<file path="config.mk">
export PLATFORM = asap7
export DESIGN_NAME = multi_grant_selector_flat
export DESIGN_NICKNAME = d
export VERILOG_FILES = /design/src/rtl/core_sel_pkg.sv /design/src/rtl/multi_grant_selector_if.sv /design/src/rtl/rr_find_first.sv /design/src/rtl/multi_grant_selector.sv /design/src/flat_wrapper.sv
export SDC_FILE = /design/constraint.sdc
export NUM_CORES = 1
export LEC_CHECK = 0
export BUFFER_PORTS_ARGS = -buffer_cell BUFx2_ASAP7_75t_R
export CAP_MARGIN = 15
export CORE_MARGIN = 1
export CORE_UTILIZATION = 50
export CORNER = BC
export CTS_BUF_LIST = BUFx8_ASAP7_75t_R
export CTS_CLUSTER_DIAMETER = 25
export DETAILED_ROUTE_END_ITERATION = 6
export GPL_TIMING_DRIVEN = 0
export PLACE_DENSITY = 0.8
export SLEW_MARGIN = 20
export SYNTH_ARGS = -nofsm -noshare
export SYNTH_HDL_FRONTEND = slang
export SYNTH_SLANG_ARGS = --single-unit
</file>
<file path="constraint.sdc">
# times in ps, capacitances in fF
create_clock -name clk -period 490 [get_ports clk]
set_input_delay 49 -clock clk [delete_from_list [all_inputs] [get_ports clk]]
set_output_delay 49 -clock clk [all_outputs]
set_load 2 [all_outputs]
</file>
<file path="src/rtl/core_sel_pkg.sv">
// Shared types and helpers for the grant selection logic.
// Used by the selector top, its search stages and the handshake interface.
package core_sel_pkg;

  typedef enum logic {
    SEL_FIXED = 1'b0,
    SEL_RR    = 1'b1
  } sel_mode_e;

  // $clog2(2) is 1 but $clog2(1) is 0, so clamp to keep index buses non-empty.
  function automatic int idx_width(input int n);
    return (n <= 2) ? 1 : $clog2(n);
  endfunction

endpackage

</file>
<file path="src/rtl/multi_grant_selector_if.sv">
// Request/grant bundle between requesters, the selector and the consumer.
// The slave side belongs to the selector; the master side drives requests and ready.
interface multi_grant_selector_if #(
  parameter int WIDTH  = 8,
  parameter int GRANTS = 2,
  localparam int IDX_W = core_sel_pkg::idx_width(WIDTH)
) ();

  logic [WIDTH-1:0]              req;
  logic                          rr_mode;
  logic                          grant_ready;
  logic [GRANTS-1:0]             grant_valid;
  logic [GRANTS-1:0][IDX_W-1:0]  grant_idx;
  logic [WIDTH-1:0]              grant_onehot;
  logic [IDX_W-1:0]              rr_ptr;

  modport slave (
    input  req, rr_mode, grant_ready,
    output grant_valid, grant_idx, grant_onehot, rr_ptr
  );

  modport master (
    output req, rr_mode, grant_ready,
    input  grant_valid, grant_idx, grant_onehot, rr_ptr
  );

endinterface

</file>
<file path="src/rtl/rr_find_first.sv">
// Finds the first set bit of a mask in either fixed (high index first) or
// rotating order starting at a given index; wrap is by compare, not by masking.
module rr_find_first
  import core_sel_pkg::*;
#(
  parameter int WIDTH  = 8,
  localparam int IDX_W = idx_width(WIDTH)
) (
  input  logic [WIDTH-1:0] i_mask,
  input  logic [IDX_W-1:0] i_start,
  input  sel_mode_e        i_dir,
  output logic [IDX_W-1:0] o_idx,
  output logic             o_found
);

  always_comb begin
    int pos;
    pos     = 0;
    o_idx   = '0;
    o_found = 1'b0;
    for (int k = 0; k < WIDTH; k++) begin
      if (i_dir == SEL_FIXED) begin
        pos = WIDTH - 1 - k;
      end else begin
        pos = int'(i_start) + k;
        if (pos >= WIDTH) pos = pos - WIDTH;
      end
      if (!o_found && i_mask[pos]) begin
        o_found = 1'b1;
        o_idx   = pos[IDX_W-1:0];
      end
    end
  end

endmodule

</file>
<file path="src/rtl/multi_grant_selector.sv">
// Multi-grant issue/wakeup selector: up to GRANTS picks per cycle from a request
// vector, fixed or round-robin order, held in an output register with valid/ready.
module multi_grant_selector
  import core_sel_pkg::*;
#(
  parameter int WIDTH  = 8,
  parameter int GRANTS = 2,
  localparam int IDX_W = idx_width(WIDTH)
) (
  input  logic                   clk,
  input  logic                   reset,
  multi_grant_selector_if.slave  bus
);

  logic [GRANTS-1:0]             r_valid;
  logic [GRANTS-1:0][IDX_W-1:0]  r_idx;
  logic [WIDTH-1:0]              r_onehot;
  logic [IDX_W-1:0]              r_ptr;

  logic                          w_load;
  sel_mode_e                     w_mode;
  logic [WIDTH-1:0]              w_elig;
  logic [WIDTH-1:0]              w_mask [GRANTS];
  logic [WIDTH-1:0]              w_pick [GRANTS];
  logic [GRANTS-1:0]             w_found;
  logic [GRANTS-1:0][IDX_W-1:0]  w_idx;
  logic [WIDTH-1:0]              w_onehot;
  logic [IDX_W-1:0]              w_last;
  logic [IDX_W-1:0]              w_next_ptr;

  assign w_mode = sel_mode_e'(bus.rr_mode);
  assign w_load = ~(|r_valid) | bus.grant_ready;
  // Held grants are masked so a requester being consumed this cycle is not re-granted.
  assign w_elig = bus.req & ~r_onehot;

  for (genvar g = 0; g < GRANTS; g++) begin : g_stage
    if (g == 0) begin : g_first
      assign w_mask[g] = w_elig;
    end else begin : g_next
      assign w_mask[g] = w_mask[g-1] & ~w_pick[g-1];
    end

    rr_find_first #(.WIDTH(WIDTH)) u_find (
      .i_mask  (w_mask[g]),
      .i_start (r_ptr),
      .i_dir   (w_mode),
      .o_idx   (w_idx[g]),
      .o_found (w_found[g])
    );

    assign w_pick[g] = w_found[g] ? (WIDTH'(1) << w_idx[g]) : '0;
  end

  always_comb begin
    w_onehot = '0;
    w_last   = '0;
    for (int g = 0; g < GRANTS; g++) begin
      w_onehot = w_onehot | w_pick[g];
      if (w_found[g]) w_last = w_idx[g];
    end
    w_next_ptr = (int'(w_last) + 1 >= WIDTH) ? '0 : w_last + IDX_W'(1);
  end

  always_ff @(posedge clk) begin
    if (reset) begin
      r_valid  <= '0;
      r_idx    <= '0;
      r_onehot <= '0;
      r_ptr    <= '0;
    end else if (w_load) begin
      r_valid  <= w_found;
      r_idx    <= w_idx;
      r_onehot <= w_onehot;
      if (w_mode == SEL_RR && |w_found) r_ptr <= w_next_ptr;
    end
  end

  assign bus.grant_valid  = r_valid;
  assign bus.grant_idx    = r_idx;
  assign bus.grant_onehot = r_onehot;
  assign bus.rr_ptr       = r_ptr;

endmodule
</file>
<file path="src/flat_wrapper.sv">
// flat-port wrapper written by rule: the top's interface ports become plain ports
module multi_grant_selector_flat import core_sel_pkg::*;
#(
  parameter int WIDTH  = 8,
  parameter int GRANTS = 2,
  localparam int IDX_W = idx_width(WIDTH)
)
  (clk, reset, bus_req, bus_rr_mode, bus_grant_ready, bus_grant_valid, bus_grant_idx, bus_grant_onehot, bus_rr_ptr);
  multi_grant_selector_if #(.WIDTH(WIDTH), .GRANTS(GRANTS)) bus_i ();
  input  logic clk;
  input  logic reset;
  input wire logic [$bits(bus_i.req)-1:0] bus_req;
  input wire logic [$bits(bus_i.rr_mode)-1:0] bus_rr_mode;
  input wire logic [$bits(bus_i.grant_ready)-1:0] bus_grant_ready;
  output wire logic [$bits(bus_i.grant_valid)-1:0] bus_grant_valid;
  output wire logic [$bits(bus_i.grant_idx)-1:0] bus_grant_idx;
  output wire logic [$bits(bus_i.grant_onehot)-1:0] bus_grant_onehot;
  output wire logic [$bits(bus_i.rr_ptr)-1:0] bus_rr_ptr;
  assign bus_i.req = bus_req;
  assign bus_i.rr_mode = bus_rr_mode;
  assign bus_i.grant_ready = bus_grant_ready;
  assign bus_grant_valid = bus_i.grant_valid;
  assign bus_grant_idx = bus_i.grant_idx;
  assign bus_grant_onehot = bus_i.grant_onehot;
  assign bus_rr_ptr = bus_i.rr_ptr;
  multi_grant_selector #(.WIDTH(WIDTH), .GRANTS(GRANTS)) u_core (.clk(clk), .reset(reset), .bus(bus_i));
endmodule
</file>
* Yosys cells after proc, flatten, opt, wreduce, memory -nomap -nowiden
Index checks and enable logic that the tools add are counted.
** Word-level totals
- Register bits :: 19
- Logic and storage cells :: 181
- Output and inout port bits :: 19
** Operators by class
- Reduce and logical (&&, ||, !) cells :: 32
- Shifts and indexed selects :: 2
- Add/sub/neg operators :: 17
- $lt $le $gt $ge :: 17
- Bitwise operators :: 7
- Mux-type cells :: 101
** Operators with widths (number)
- 32-bit 2-to-1 mux :: 16
- 32-bit by 5-bit < comparator with 1-bit output (second input constant) :: 8
- 3-bit 2-to-1 mux :: 19
- 1-bit binary-select mux with 3-bit select :: 16
- 1-bit 2-to-1 mux :: 48
- 4-bit by 4-bit subtractor with 5-bit output (second input constant) :: 7
- 32-bit by 5-bit greater-or-equal comparator with 1-bit output (second input constant) :: 1
- 4-bit greater-or-equal comparator (second input constant) :: 7
- 3-bit by 3-bit adder with 4-bit output (second input constant) :: 4
- 8-bit bitwise AND :: 2
- 8-bit 2-to-1 mux :: 2
- 8-bit inverter :: 2
- 1-bit by 3-bit << shifter with 8-bit output (first input constant) :: 2
- 1-bit logical AND :: 15
- 1-bit zero test :: 14
- 3-bit by 1-bit adder with 4-bit output (second input constant) :: 2
- 3-bit by 2-bit adder with 4-bit output (second input constant) :: 2
- 8-bit bitwise OR :: 1
- 3-bit by 4-bit subtractor with 5-bit output (second input constant) :: 1
- 3-bit by 4-bit greater-or-equal comparator with 1-bit output (second input constant) :: 1
- 2-bit OR reduction :: 2
- 3-bit by 1-bit adder with 3-bit output (second input constant) :: 1
- 2-bit AND reduction :: 1
- 1-bit inverter :: 1
- 1-bit bitwise OR :: 1

* Logic depth before layout (Yosys ltp)
Gate-level depths: netlist of run 1.
- Word-level depth :: 61
- Gate-level depth with buffers :: 20
- Gate-level depth less buffers :: 16

* Cells and area by module
A second synthesis of run 1 with hierarchy kept.
** Unflattened totals
- Cells, all modules :: 430
- Area, all modules :: 46.481 sq um
** By module, submodules not included
- multi_grant_selector :: times used 1, cells each 146, area each 16.665 sq um, seq. area each 5.540 sq um
- rr_find_first at u_core.g_stage[0].u_find :: times used 1, cells each 142, area each 14.944 sq um, seq. area each 0.000 sq um
- rr_find_first at u_core.g_stage[1].u_find :: times used 1, cells each 142, area each 14.872 sq um, seq. area each 0.000 sq um

* Worst setup path after synthesis of run 1
OpenSTA, ideal clock, no wires.
- Path kind :: reg2reg
- From :: register u_core.r_ptr[0], in the netlist u_core.bus.rr_ptr[0]
- To :: register u_core.r_ptr[2], in the netlist u_core.bus.rr_ptr[2]
- Arrival :: 495.7 ps
- Path buffers :: 2
- Required time :: 474.8 ps
- Cell stages (with the launch flop) :: 19
- Clock period less this slack :: 510.9 ps
- Path slack :: -20.9 ps
- Path through :: DFFHQNx1 > BUFx6f > BUFx12f > AND4x2 > AOI221x1 > AO211x2 > OA211x2 > OA211x2 > OR4x2 > AO22x2 > OR4x1 > AO32x2 > AOI22x1 > AND4x2 > AND4x1 > AO221x1 > AO22x2 > OA211x2 > OA31x2
** Between the ends
- Longest elaborated chain between the ends :: 61
- Elaborated cells on any way between the ends :: 160
- Classes of those cells :: add/sub: 17; order compare: 9; shift: 1; mux: 100; bitwise: 2; reduce/logical: 31
** RTL lines
- from (decl) :: line multi_grant_selector.sv:18 : logic [IDX_W-1:0] r_ptr;
- from (signal assigned) :: line multi_grant_selector.sv:74 : if (w_mode == SEL_RR && |w_found) r_ptr <= w_next_ptr;
- branches (longest 61 deep; another with 4-bit by 4-bit subtractor with 5-bit output)
Several ways; the timed one is not identified. The select of a mux whose other input is x is not followed.
A chain may end at the register's enable or synchronous reset.

* Worst setup path after layout of run 1
Ends and elaborated chain as after synthesis.

==> results.json, run 1 <==
{
  "status": "finished, violations left",
  "violations": "negative setup slack",
  "p_sw_frac": 0.481,
  "yosysUniqueCellTypes": 41,
  "min_period_ps": 509,
  "cts_tree": "built",
  "routedWlPerCell_um": 2.31,
  "p_comb_frac": 0.851,
  "cp-start-kind": "flop",
  "rows": 34,
  "viasPerCell": 8.30,
  "tns_ps": -134,
  "ir_drop_uv": 4680,
  "grt.overflow.total": 0,
  "slew_viol_final": 0,
  "io_buffers": 29,
  "netSwitchingPower_w": 0.000519,
  "final.period_utilization": 1.04,
  "grt_max_degree": 12,
  "cts_sinks": 19,
  "n_antenna_cell": 0,
  "synth_nets": 390,
  "h-tree-depth": 1,
  "cp-end-kind": "flop",
  "clkLatencyLatePin_ps": 35,
  "setup_slack_ps": -19.0,
  "dieHeight_um": 11.4,
  "cap_violations": 0,
  "fillers": 430,
  "syn_avg_cell_area_um2": 0.118,
  "synthSimpleGateAreaFrac": 0.316,
  "cts.clk_slew.worst_paths_ps": 13,
  "cts_buffer_depth": 2,
  "synth-adder-area-share": 0,
  "drt_pass1_iterations": 6,
  "max_slew_margin": 0.775,
  "clockRootBuffer": "BUFx8",
  "fmax_ghz": 1.96,
  "nets": 458,
  "synth_cells": 378,
  "grt_pass1_wl_um": 1820,
  "total_power_w": 0.00108,
  "drc": 0,
  "yosys_register_bits": 19,
  "leakage_nw": 34.0,
  "vias": 4258,
  "min_path_type": "input pin to flop",
  "grt_usage": 0.104,
  "routed_wl_um": 1190,
  "rsz0062_at_grt": "true",
  "drive_above_1_share": 0.497,
  "fin_util": 0.615,
  "grt_pass1_vias": 3688,
  "io_pins": 31,
  "yosysSeqAreaShare": 0.124,
  "dieArea_um2": 131,
  "drt_iter0_markers": 151,
  "dp_hpwl_um": 910,
  "hold_viol": 0,
  "required_ps": 523,
  "synth_comb_area_leader": "compound AO/OA/AOI/OAI gates",
  "synth_compound_area_frac": 0.471,
  "crit_fanout": 7,
  "dieWidth_um": 11.4,
  "seqPwrFrac": 0.103,
  "cts_buffers": 3,
  "path_class": "flop to flop",
  "synth_xor_area_frac": 0.0111,
  "internal_power_w": 0.000560,
  "place.gp.congestion": 0.604,
  "synth_ff_type": "DFFHQNx1",
  "r2r_slack_ps": -19,
  "ys_warn_count": 1,
  "fin_skew_ps": 1.88,
  "syn_area_um2": 44.6,
  "syn_to_final_growth_pct": 19.0,
  "synthArstFlopShare": 0,
  "worstMarginPinSlew_ps": 71.9,
  "start_util": 0.517,
  "postCtsHoldBufs": 0,
  "setup_viol": 12,
  "cp_data_arrival_time_ps": 542,
  "clkPwrFrac": 0.046,
  "hold_ws_ps": 28.3,
  "preCtsSetupSlack_ps": -73.3,
  "core_um2": 86.3,
  "power_density_nw_per_um2": 20300,
  "antenna_left": 0
}
==> registers in the layout, indices dropped and copies added (netlist names) <==
signal and count:
u_core.bus.grant_onehot 8, u_core.bus.rr_ptr 3, u_core.bus.grant_valid 2, u_core.bus.grant_idx 6
==> cell usage in the layout (no fill, tap or decap), types with 13 or more instances in the layout <==
| cell | n |
|---|---|
| AND2x2 | 44 |
| BUFx3 | 40 |
| BUFx2 | 38 |
| NAND2x1 | 28 |
| INVx1 | 26 |
| AO21x1 | 19 |
| DFFHQNx1 | 19 |
| OA21x2 | 18 |
| AND3x1 | 17 |
| OA211x2 | 17 |
| AOI21x1 | 13 |
==> per-layer routing <==
layer	global-route usage	wire, um	vias to the layer above
M7	0	0	-
M6	0	0	0
M5	0.0218	37	0
M4	0.0150	155	41
M3	0.215	593	394
M2	0.251	399	2245
M1	-	-	1578
==> layout make-up <==
cell class,instances,area (um2),area share
plain buffers,22,2.23,0.0420
clock buffers,3,0.525,0.00989
clock inverters,1,0.0583,0.00110
inverters,26,1.14,0.0214
multi-input cells,308,36.1,0.680
flip-flops and latches,19,5.54,0.104
well taps,68,1.98,0.0374
repair buffers,66,5.53,0.104
==> logic make-up (layout without fill, tap and decap cells) <==
kind of cell / after synthesis / count (layout)
xor gates and xnor gates: 3 / 3
DFF: 19 / 19
and+or+nand+nor: 149 / 150
AOI/OAI and AO/OA: 155 / 155
buffers and inverters: 52 / 118
==> power groups by stage <==
| stage | Combinational (W) | Sequential, W | Clock (W) |
|---|---|---|---|
| floorplan | 0.000711 | 0.000110 | 0 |
| global placement | 0.000802 | 0.000112 | 0 |
| detailed placement | 0.000810 | 0.000112 | 0 |
| CTS | 0.000864 | 0.000110 | 0.0000493 |
| global route | 0.000948 | 0.000112 | 0.0000512 |
| finish | 0.000919 | 0.000111 | 0.0000497 |
==> through the flow <==
| stage | area [um2] | cells |
|---|---|---|
| 6_report | 53.1 | 513 |
| 5_1_grt | 53.1 | 513 |
| 4_1_cts | 51.4 | 499 |
| 3_5_place_dp | 48.7 | 475 |
| 3_3_place_gp | 48.7 | 475 |
| 2_1_floorplan | 44.6 | 378 |
==> worst max-delay path: stages, from the launching register on <==
cell and delay (ps):
DFFHQNx1 39, BUFx6f 18, BUFx6f 14, AND4x1 27
AOI21x1 15, AO32x1 29, OA211x2 25, OA211x2 26
OR4x2 37, AO22x2 27, OR4x1 32, AO32x2 36
AO32x1 33, OA211x2 28, AO31x2 17, OR3x2 28
AO22x2 25, OA211x2 30, OA31x2 17
==> path summary, 6_finish.rpt <==
check,start,to,depth (start not counted)
worst max-delay path,u_core.bus.rr_ptr[0]$_SDFFE_PP0P_,u_core.bus.rr_ptr[2]$_SDFFE_PP0P_,18
worst min-delay path,reset,u_core.bus.grant_onehot[4]$_SDFFE_PP0P_,2
worst max register to register,u_core.bus.rr_ptr[0]$_SDFFE_PP0P_,u_core.bus.rr_ptr[2]$_SDFFE_PP0P_,18
worst min register to register,u_core.bus.grant_onehot[3]$_SDFFE_PP0P_,u_core.bus.grant_onehot[3]$_SDFFE_PP0P_,1
==> what timing repair did <==
action | CTS | global route
pin swaps | 22 | 31
gates cloned | 1 | 0
endpoints found under the setup margin | 14 | 14
setup buffers | 20 | 17
resized for setup | 12 | 14
==> cell usage after synthesis (2+ instances only) <==
cell type / count / area, um2
OA211x2: 17 / 1.98
NAND2x1: 30 / 2.62
AO22x1: 3 / 0.394
OA31x2: 3 / 0.656
AOI221x1: 4 / 0.816
BUFx6f: 2 / 0.292
DFFHQNx1: 19 / 5.54
OR2x2: 4 / 0.350
AO221x1: 10 / 1.46
NAND3x1: 7 / 1.12
AND2x2: 46 / 4.02
AND5x1: 2 / 0.233
AO32x2: 2 / 0.262
AO21x1: 21 / 1.84
AOI22x1: 12 / 1.75
AO211x2: 12 / 2.80
OA21x2: 18 / 1.84
AO22x2: 2 / 0.292
AND4x2: 2 / 0.233
INVx1: 26 / 1.14
AO31x2: 3 / 0.700
AND3x1: 17 / 1.49
BUFx2: 17 / 1.24
AOI21x1: 13 / 1.52
OAI21x1: 10 / 1.17
OR4x1: 3 / 0.306
AOI211x1: 10 / 1.75
AO32x1: 14 / 1.63
OR3x1: 11 / 0.962
BUFx3: 5 / 0.437
XNOR2x2: 2 / 0.321
NOR2x1: 10 / 0.875
AND4x1: 13 / 1.33
Note: power is estimated with default switching activity, not from simulation.
==> inputs of run 2 (changes only) <==
Settings changed: PLACE_DENSITY 0.8 to 0.82.
==> run 2 against run 1 <==
Against the previous run: via count down 1.9%; critical path type unchanged; global-route usage down 0.49 points; largest cell class unchanged; the flow still finishes with violations (negative setup slack); cell area down 0.22%; sequential share of layout area about the same; first-iteration DRC count down 16%; maximum frequency down 0.74%.
==> results.json, run 2 (same netlist as run 1, synthesis figures left out) <==
{
  "path_class": "flop to flop",
  "rows": 34,
  "cts_tree": "built",
  "cap_violations": 0,
  "fin_skew_ps": 1.05,
  "fmax_ghz": 1.95,
  "drive_above_1_share": 0.493,
  "worstMarginPinSlew_ps": 70.1,
  "crit_fanout": 8,
  "clockRootBuffer": "BUFx8",
  "place.gp.congestion": 0.618,
  "leakage_nw": 33.8,
  "postCtsHoldBufs": 0,
  "grt.overflow.total": 0,
  "grt_usage": 0.0995,
  "cp_data_arrival_time_ps": 540,
  "cts_buffers": 3,
  "status": "finished, violations left",
  "preCtsSetupSlack_ps": -70.8,
  "cp-start-kind": "flop",
  "stdcell_count": 512,
  "required_ps": 517,
  "routed_wl_um": 1150,
  "rsz0062_at_grt": "true",
  "syn_to_final_growth_pct": 18.8,
  "viasPerCell": 8.16,
  "dp_hpwl_um": 890,
  "slew_viol_final": 0,
  "grt_max_degree": 11,
  "grt_pass1_wl_um": 1750,
  "grt_pass1_vias": 3643,
  "cts.clk_slew.worst_paths_ps": 11,
  "dieWidth_um": 11.4,
  "violations": "negative setup slack",
  "drt_pass1_iterations": 4,
  "cts_buffer_depth": 2,
  "antenna_left": 0,
  "drt_iter0_markers": 127,
  "start_util": 0.517,
  "total_power_w": 0.00107,
  "core_um2": 86.3,
  "ir_drop_uv": 5850,
  "max_slew_margin": 0.781,
  "power_density_nw_per_um2": 20200,
  "drc": 0,
  "io_pins": 31,
  "setup_viol": 13,
  "io_buffers": 29,
  "final_cell_mix": "45 x AND2x2, 39 x BUFx3, 39 x BUFx2",
  "cp-end-kind": "flop",
  "placedCellCount": 475,
  "vias": 4178,
  "final.period_utilization": 1.05,
  "min_period_ps": 513,
  "dieHeight_um": 11.4,
  "clkLatencyLatePin_ps": 33,
  "fin_util": 0.614,
  "routedWlPerCell_um": 2.24,
  "dieArea_um2": 131,
  "min_path_type": "input pin to flop",
  "largest_reg_flops": 8,
  "cts_sinks": 19,
  "hold_viol": 0,
  "setup_slack_ps": -22.8,
  "n_antenna_cell": 0,
  "layout_commonest_cell": "AND2x2",
  "h-tree-depth": 1,
  "nets": 457
}
-- run 2: per-layer routing --
metal | track usage | up-vias | routed length (um)
M7 | 0 | - | 0
M6 | 0 | 0 | 0
M5 | 0.0227 | 0 | 39
M4 | 0.0105 | 39 | 137
M3 | 0.212 | 351 | 584
M2 | 0.232 | 2212 | 385
M1 | - | 1576 | -
-- run 2: metrics by stage --
step | TNS (ps) | hold WS [ps] | instance area (um2)
finish | -181 | 28.9 | 53.0
global route | -272 | 28.5 | 53.0
CTS | -135 | 28.3 | 50.9
detailed placement | -773 | 49.6 | 48.7
global placement | -727 | 49.2 | 48.7
floorplan | -56.1 | 45.5 | 44.6
-- run 2: layout make-up --
| type | instances | area, um2 |
|---|---|---|
| inverter | 26 | 1.14 |
| buffer | 24 | 2.45 |
| sequential | 19 | 5.54 |
| timing repair buffer | 63 | 5.15 |
| clock inverter | 1 | 0.0437 |
| clock buffer | 3 | 0.525 |
| fill | 451 | 33.3 |
| tap | 68 | 1.98 |
| multi-input combinational | 308 | 36.1 |
-- run 2: worst paths after layout --
check	from	end	slack, ps	cells after the start
setup / recovery	u_core.bus.rr_ptr[0]$_SDFFE_PP0P_	u_core.bus.rr_ptr[2]$_SDFFE_PP0P_	-23	18
hold / removal	reset	u_core.bus.grant_onehot[4]$_SDFFE_PP0P_	29	2
setup reg to reg	u_core.bus.rr_ptr[0]$_SDFFE_PP0P_	u_core.bus.rr_ptr[2]$_SDFFE_PP0P_	-23	18
hold reg to reg	u_core.bus.grant_onehot[3]$_SDFFE_PP0P_	u_core.bus.grant_onehot[3]$_SDFFE_PP0P_	51	1
-- run 2: where the power goes --
group / internal, W / switching (W)
combinational: 0.000427 / 0.000482
clock: 0.0000283 / 0.0000195
sequential: 0.0000965 / 0.0000144
total: 0.000552 / 0.000516
-- run 2: critical path: stages, from the launching register on --
cell	delay, ps
DFFHQNx1	39
BUFx6f	18
BUFx12f	15
AND4x1	27
AOI221x1	19
AO211x2	22
OA211x2	29
OA211x2	28
OR4x2	39
AO22x2	27
OR4x1	31
AO32x2	37
AOI22x1	20
AND4x2	35
AND4x1	25
AO221x2	27
AO22x2	23
OA211x2	22
OA31x2	18
-- run 2: what timing repair did --
action / 4_1_cts / 5_1_grt
gates cloned: 1 / 0
setup endpoints to repair: 14 / 14
pin swaps: 23 / 35
gates resized for setup: 11 / 16
setup buffers: 15 / 19
endpoints found under the hold margin: 0 / 0
==> inputs of run 3 (changes only) <==
Settings changed: MAX_ROUTING_LAYER set to M5.
==> run 3 against run 2 <==
Against the previous run: sequential share of layout area up 0.064 points; critical path type unchanged; largest cell class unchanged; power down 0.76%; combinational power decreased by 0.9%; the flow still finishes with violations (negative setup slack); setup slack gained 1.2 ps; non-clock buffer count shrank 3; core utilization decreased by 0.37 points; critical endpoint unchanged; first-iteration DRC count down 17%; register-to-register slack is essentially flat.
==> results.json, run 3 (same netlist as run 1, synthesis figures left out) <==
{
  "drt_iter0_markers": 106,
  "grt_pass1_vias": 3626,
  "worstMarginPinSlew_ps": 72.2,
  "start_util": 0.517,
  "routedWlPerCell_um": 2.24,
  "nets": 454,
  "setup_slack_ps": -21.6,
  "rows": 34,
  "io_buffers": 29,
  "placedCellCount": 475,
  "place.gp.congestion": 0.708,
  "violations": "negative setup slack",
  "dieHeight_um": 11.4,
  "final_cell_mix": "45 x AND2x2, 39 x BUFx2, 37 x BUFx3",
  "cts.clk_slew.worst_paths_ps": 11,
  "layout_commonest_cell": "AND2x2",
  "cp-end-kind": "flop",
  "antenna_left": 0,
  "h-tree-depth": 1,
  "io_pins": 31,
  "syn_to_final_growth_pct": 18.1,
  "total_power_w": 0.00106,
  "postCtsHoldBufs": 0,
  "crit_fanout": 8,
  "dp_hpwl_um": 890,
  "drt_pass1_iterations": 4,
  "leakage_nw": 33.5,
  "fin_skew_ps": 1.26,
  "fin_util": 0.610,
  "dieWidth_um": 11.4,
  "largest_reg_flops": 8,
  "max_slew_margin": 0.774,
  "grt.overflow.total": 0,
  "ir_drop_uv": 4640,
  "required_ps": 522,
  "cts_sinks": 19,
  "final.period_utilization": 1.04,
  "grt_pass1_wl_um": 1750,
  "grt_util_m3": 0.216,
  "grt_max_degree": 11,
  "routed_wl_um": 1140,
  "fmax_ghz": 1.95,
  "dieArea_um2": 131,
  "status": "finished, violations left",
  "vias": 4162,
  "clkLatencyLatePin_ps": 34,
  "drc": 0,
  "cts_buffer_depth": 2,
  "viasPerCell": 8.18,
  "use_m2": 0.232,
  "rsz0062_at_grt": "true",
  "min_path_type": "input pin to flop",
  "path_class": "flop to flop",
  "top_usage_layer": "M2",
  "min_period_ps": 512,
  "grt_usage": 0.129,
  "cts_buffers": 3,
  "stdcell_count": 509,
  "slew_viol_final": 0,
  "grt_util_m4": 0.00992,
  "fillers": 450,
  "hold_viol": 0,
  "n_antenna_cell": 0,
  "cts_tree": "built",
  "hold_ws_ps": 28.7,
  "core_um2": 86.3,
  "power_density_nw_per_um2": 20100,
  "cp_data_arrival_time_ps": 543,
  "clockRootBuffer": "BUFx8",
  "setup_viol": 12,
  "cap_violations": 0,
  "cp-start-kind": "flop",
  "drive_above_1_share": 0.490
}
-- run 3: cell count changes in the layout (fill, tap and decap cells not counted), sizes merged --
cell	change
BUF	-3
-- run 3: power by group --
part | total [W] | internal, W | switching [W] | leakage, nW
registers | 0.000111 | 0.0000965 | 0.0000145 | 3.05
logic | 0.000901 | 0.000422 | 0.000479 | 30.0
clock network | 0.0000481 | 0.0000283 | 0.0000198 | 0.473
total | 0.00106 | 0.000547 | 0.000513 | 33.5
-- run 3: worst max-delay path, cell delays in order (launching register included) --
cell,delay (ps)
DFFHQNx1,39
BUFx6f,18
BUFx12f,15
AND4x1,27
AOI221x1,19
AO211x2,22
OA211x2,29
OA211x2,28
OR4x2,39
AO22x2,27
OR4x1,31
AO32x2,36
AO32x2,34
OA211x2,25
AO31x2,17
OR3x2,29
AO22x2,25
OA211x2,29
OA31x2,17
-- run 3: worst paths after layout --
path	from	end	slack, ps	cells after the start
setup / recovery	u_core.bus.rr_ptr[0]$_SDFFE_PP0P_	u_core.bus.rr_ptr[2]$_SDFFE_PP0P_	-22	18
hold / removal	reset	u_core.bus.grant_onehot[4]$_SDFFE_PP0P_	29	2
setup reg to reg	u_core.bus.rr_ptr[0]$_SDFFE_PP0P_	u_core.bus.rr_ptr[2]$_SDFFE_PP0P_	-22	18
hold reg to reg	u_core.bus.grant_onehot[3]$_SDFFE_PP0P_	u_core.bus.grant_onehot[3]$_SDFFE_PP0P_	51	1
-- run 3: metal layers --
layer  vias up  routed length [um]
M1        1570                   -
M2        2214                 402
M3         335                 578
M4          43                 120
M5           0                  39
M6           0                   0
M7           -                   0
-- run 3: final cells by class --
| class | count | area [um2] | share of cell area |
|---|---|---|---|
| Multi-Input combinational cell | 308 | 36.1 | 0.686 |
| Sequential cell | 19 | 5.54 | 0.105 |
| Timing Repair Buffer | 60 | 4.88 | 0.0928 |
| Buffer | 24 | 2.39 | 0.0454 |
| Tap cell | 68 | 1.98 | 0.0377 |
| Inverter | 26 | 1.14 | 0.0216 |
| Clock buffer | 3 | 0.525 | 0.00997 |
| Clock inverter | 1 | 0.0437 | 0.000831 |
-- run 3: timing repair --
item	4_1_cts	5_1_grt
setup buffers	15	16
pin swaps	23	35
cloned	1	0
endpoints found under the setup margin	14	14
resized for setup	11	14
-- run 3: stage by stage --
| step | instance area [um2] | setup slack, ps | TNS (ps) |
|---|---|---|---|
| after CTS | 50.9 | -22.8 | -136 |
| after detailed placement | 48.7 | -70.9 | -775 |
| after floorplan | 44.6 | -14.7 | -56.1 |
| final | 52.6 | -21.6 | -154 |
| after global routing | 52.6 | -29.4 | -273 |
| after global placement | 48.7 | -67.1 | -729 |
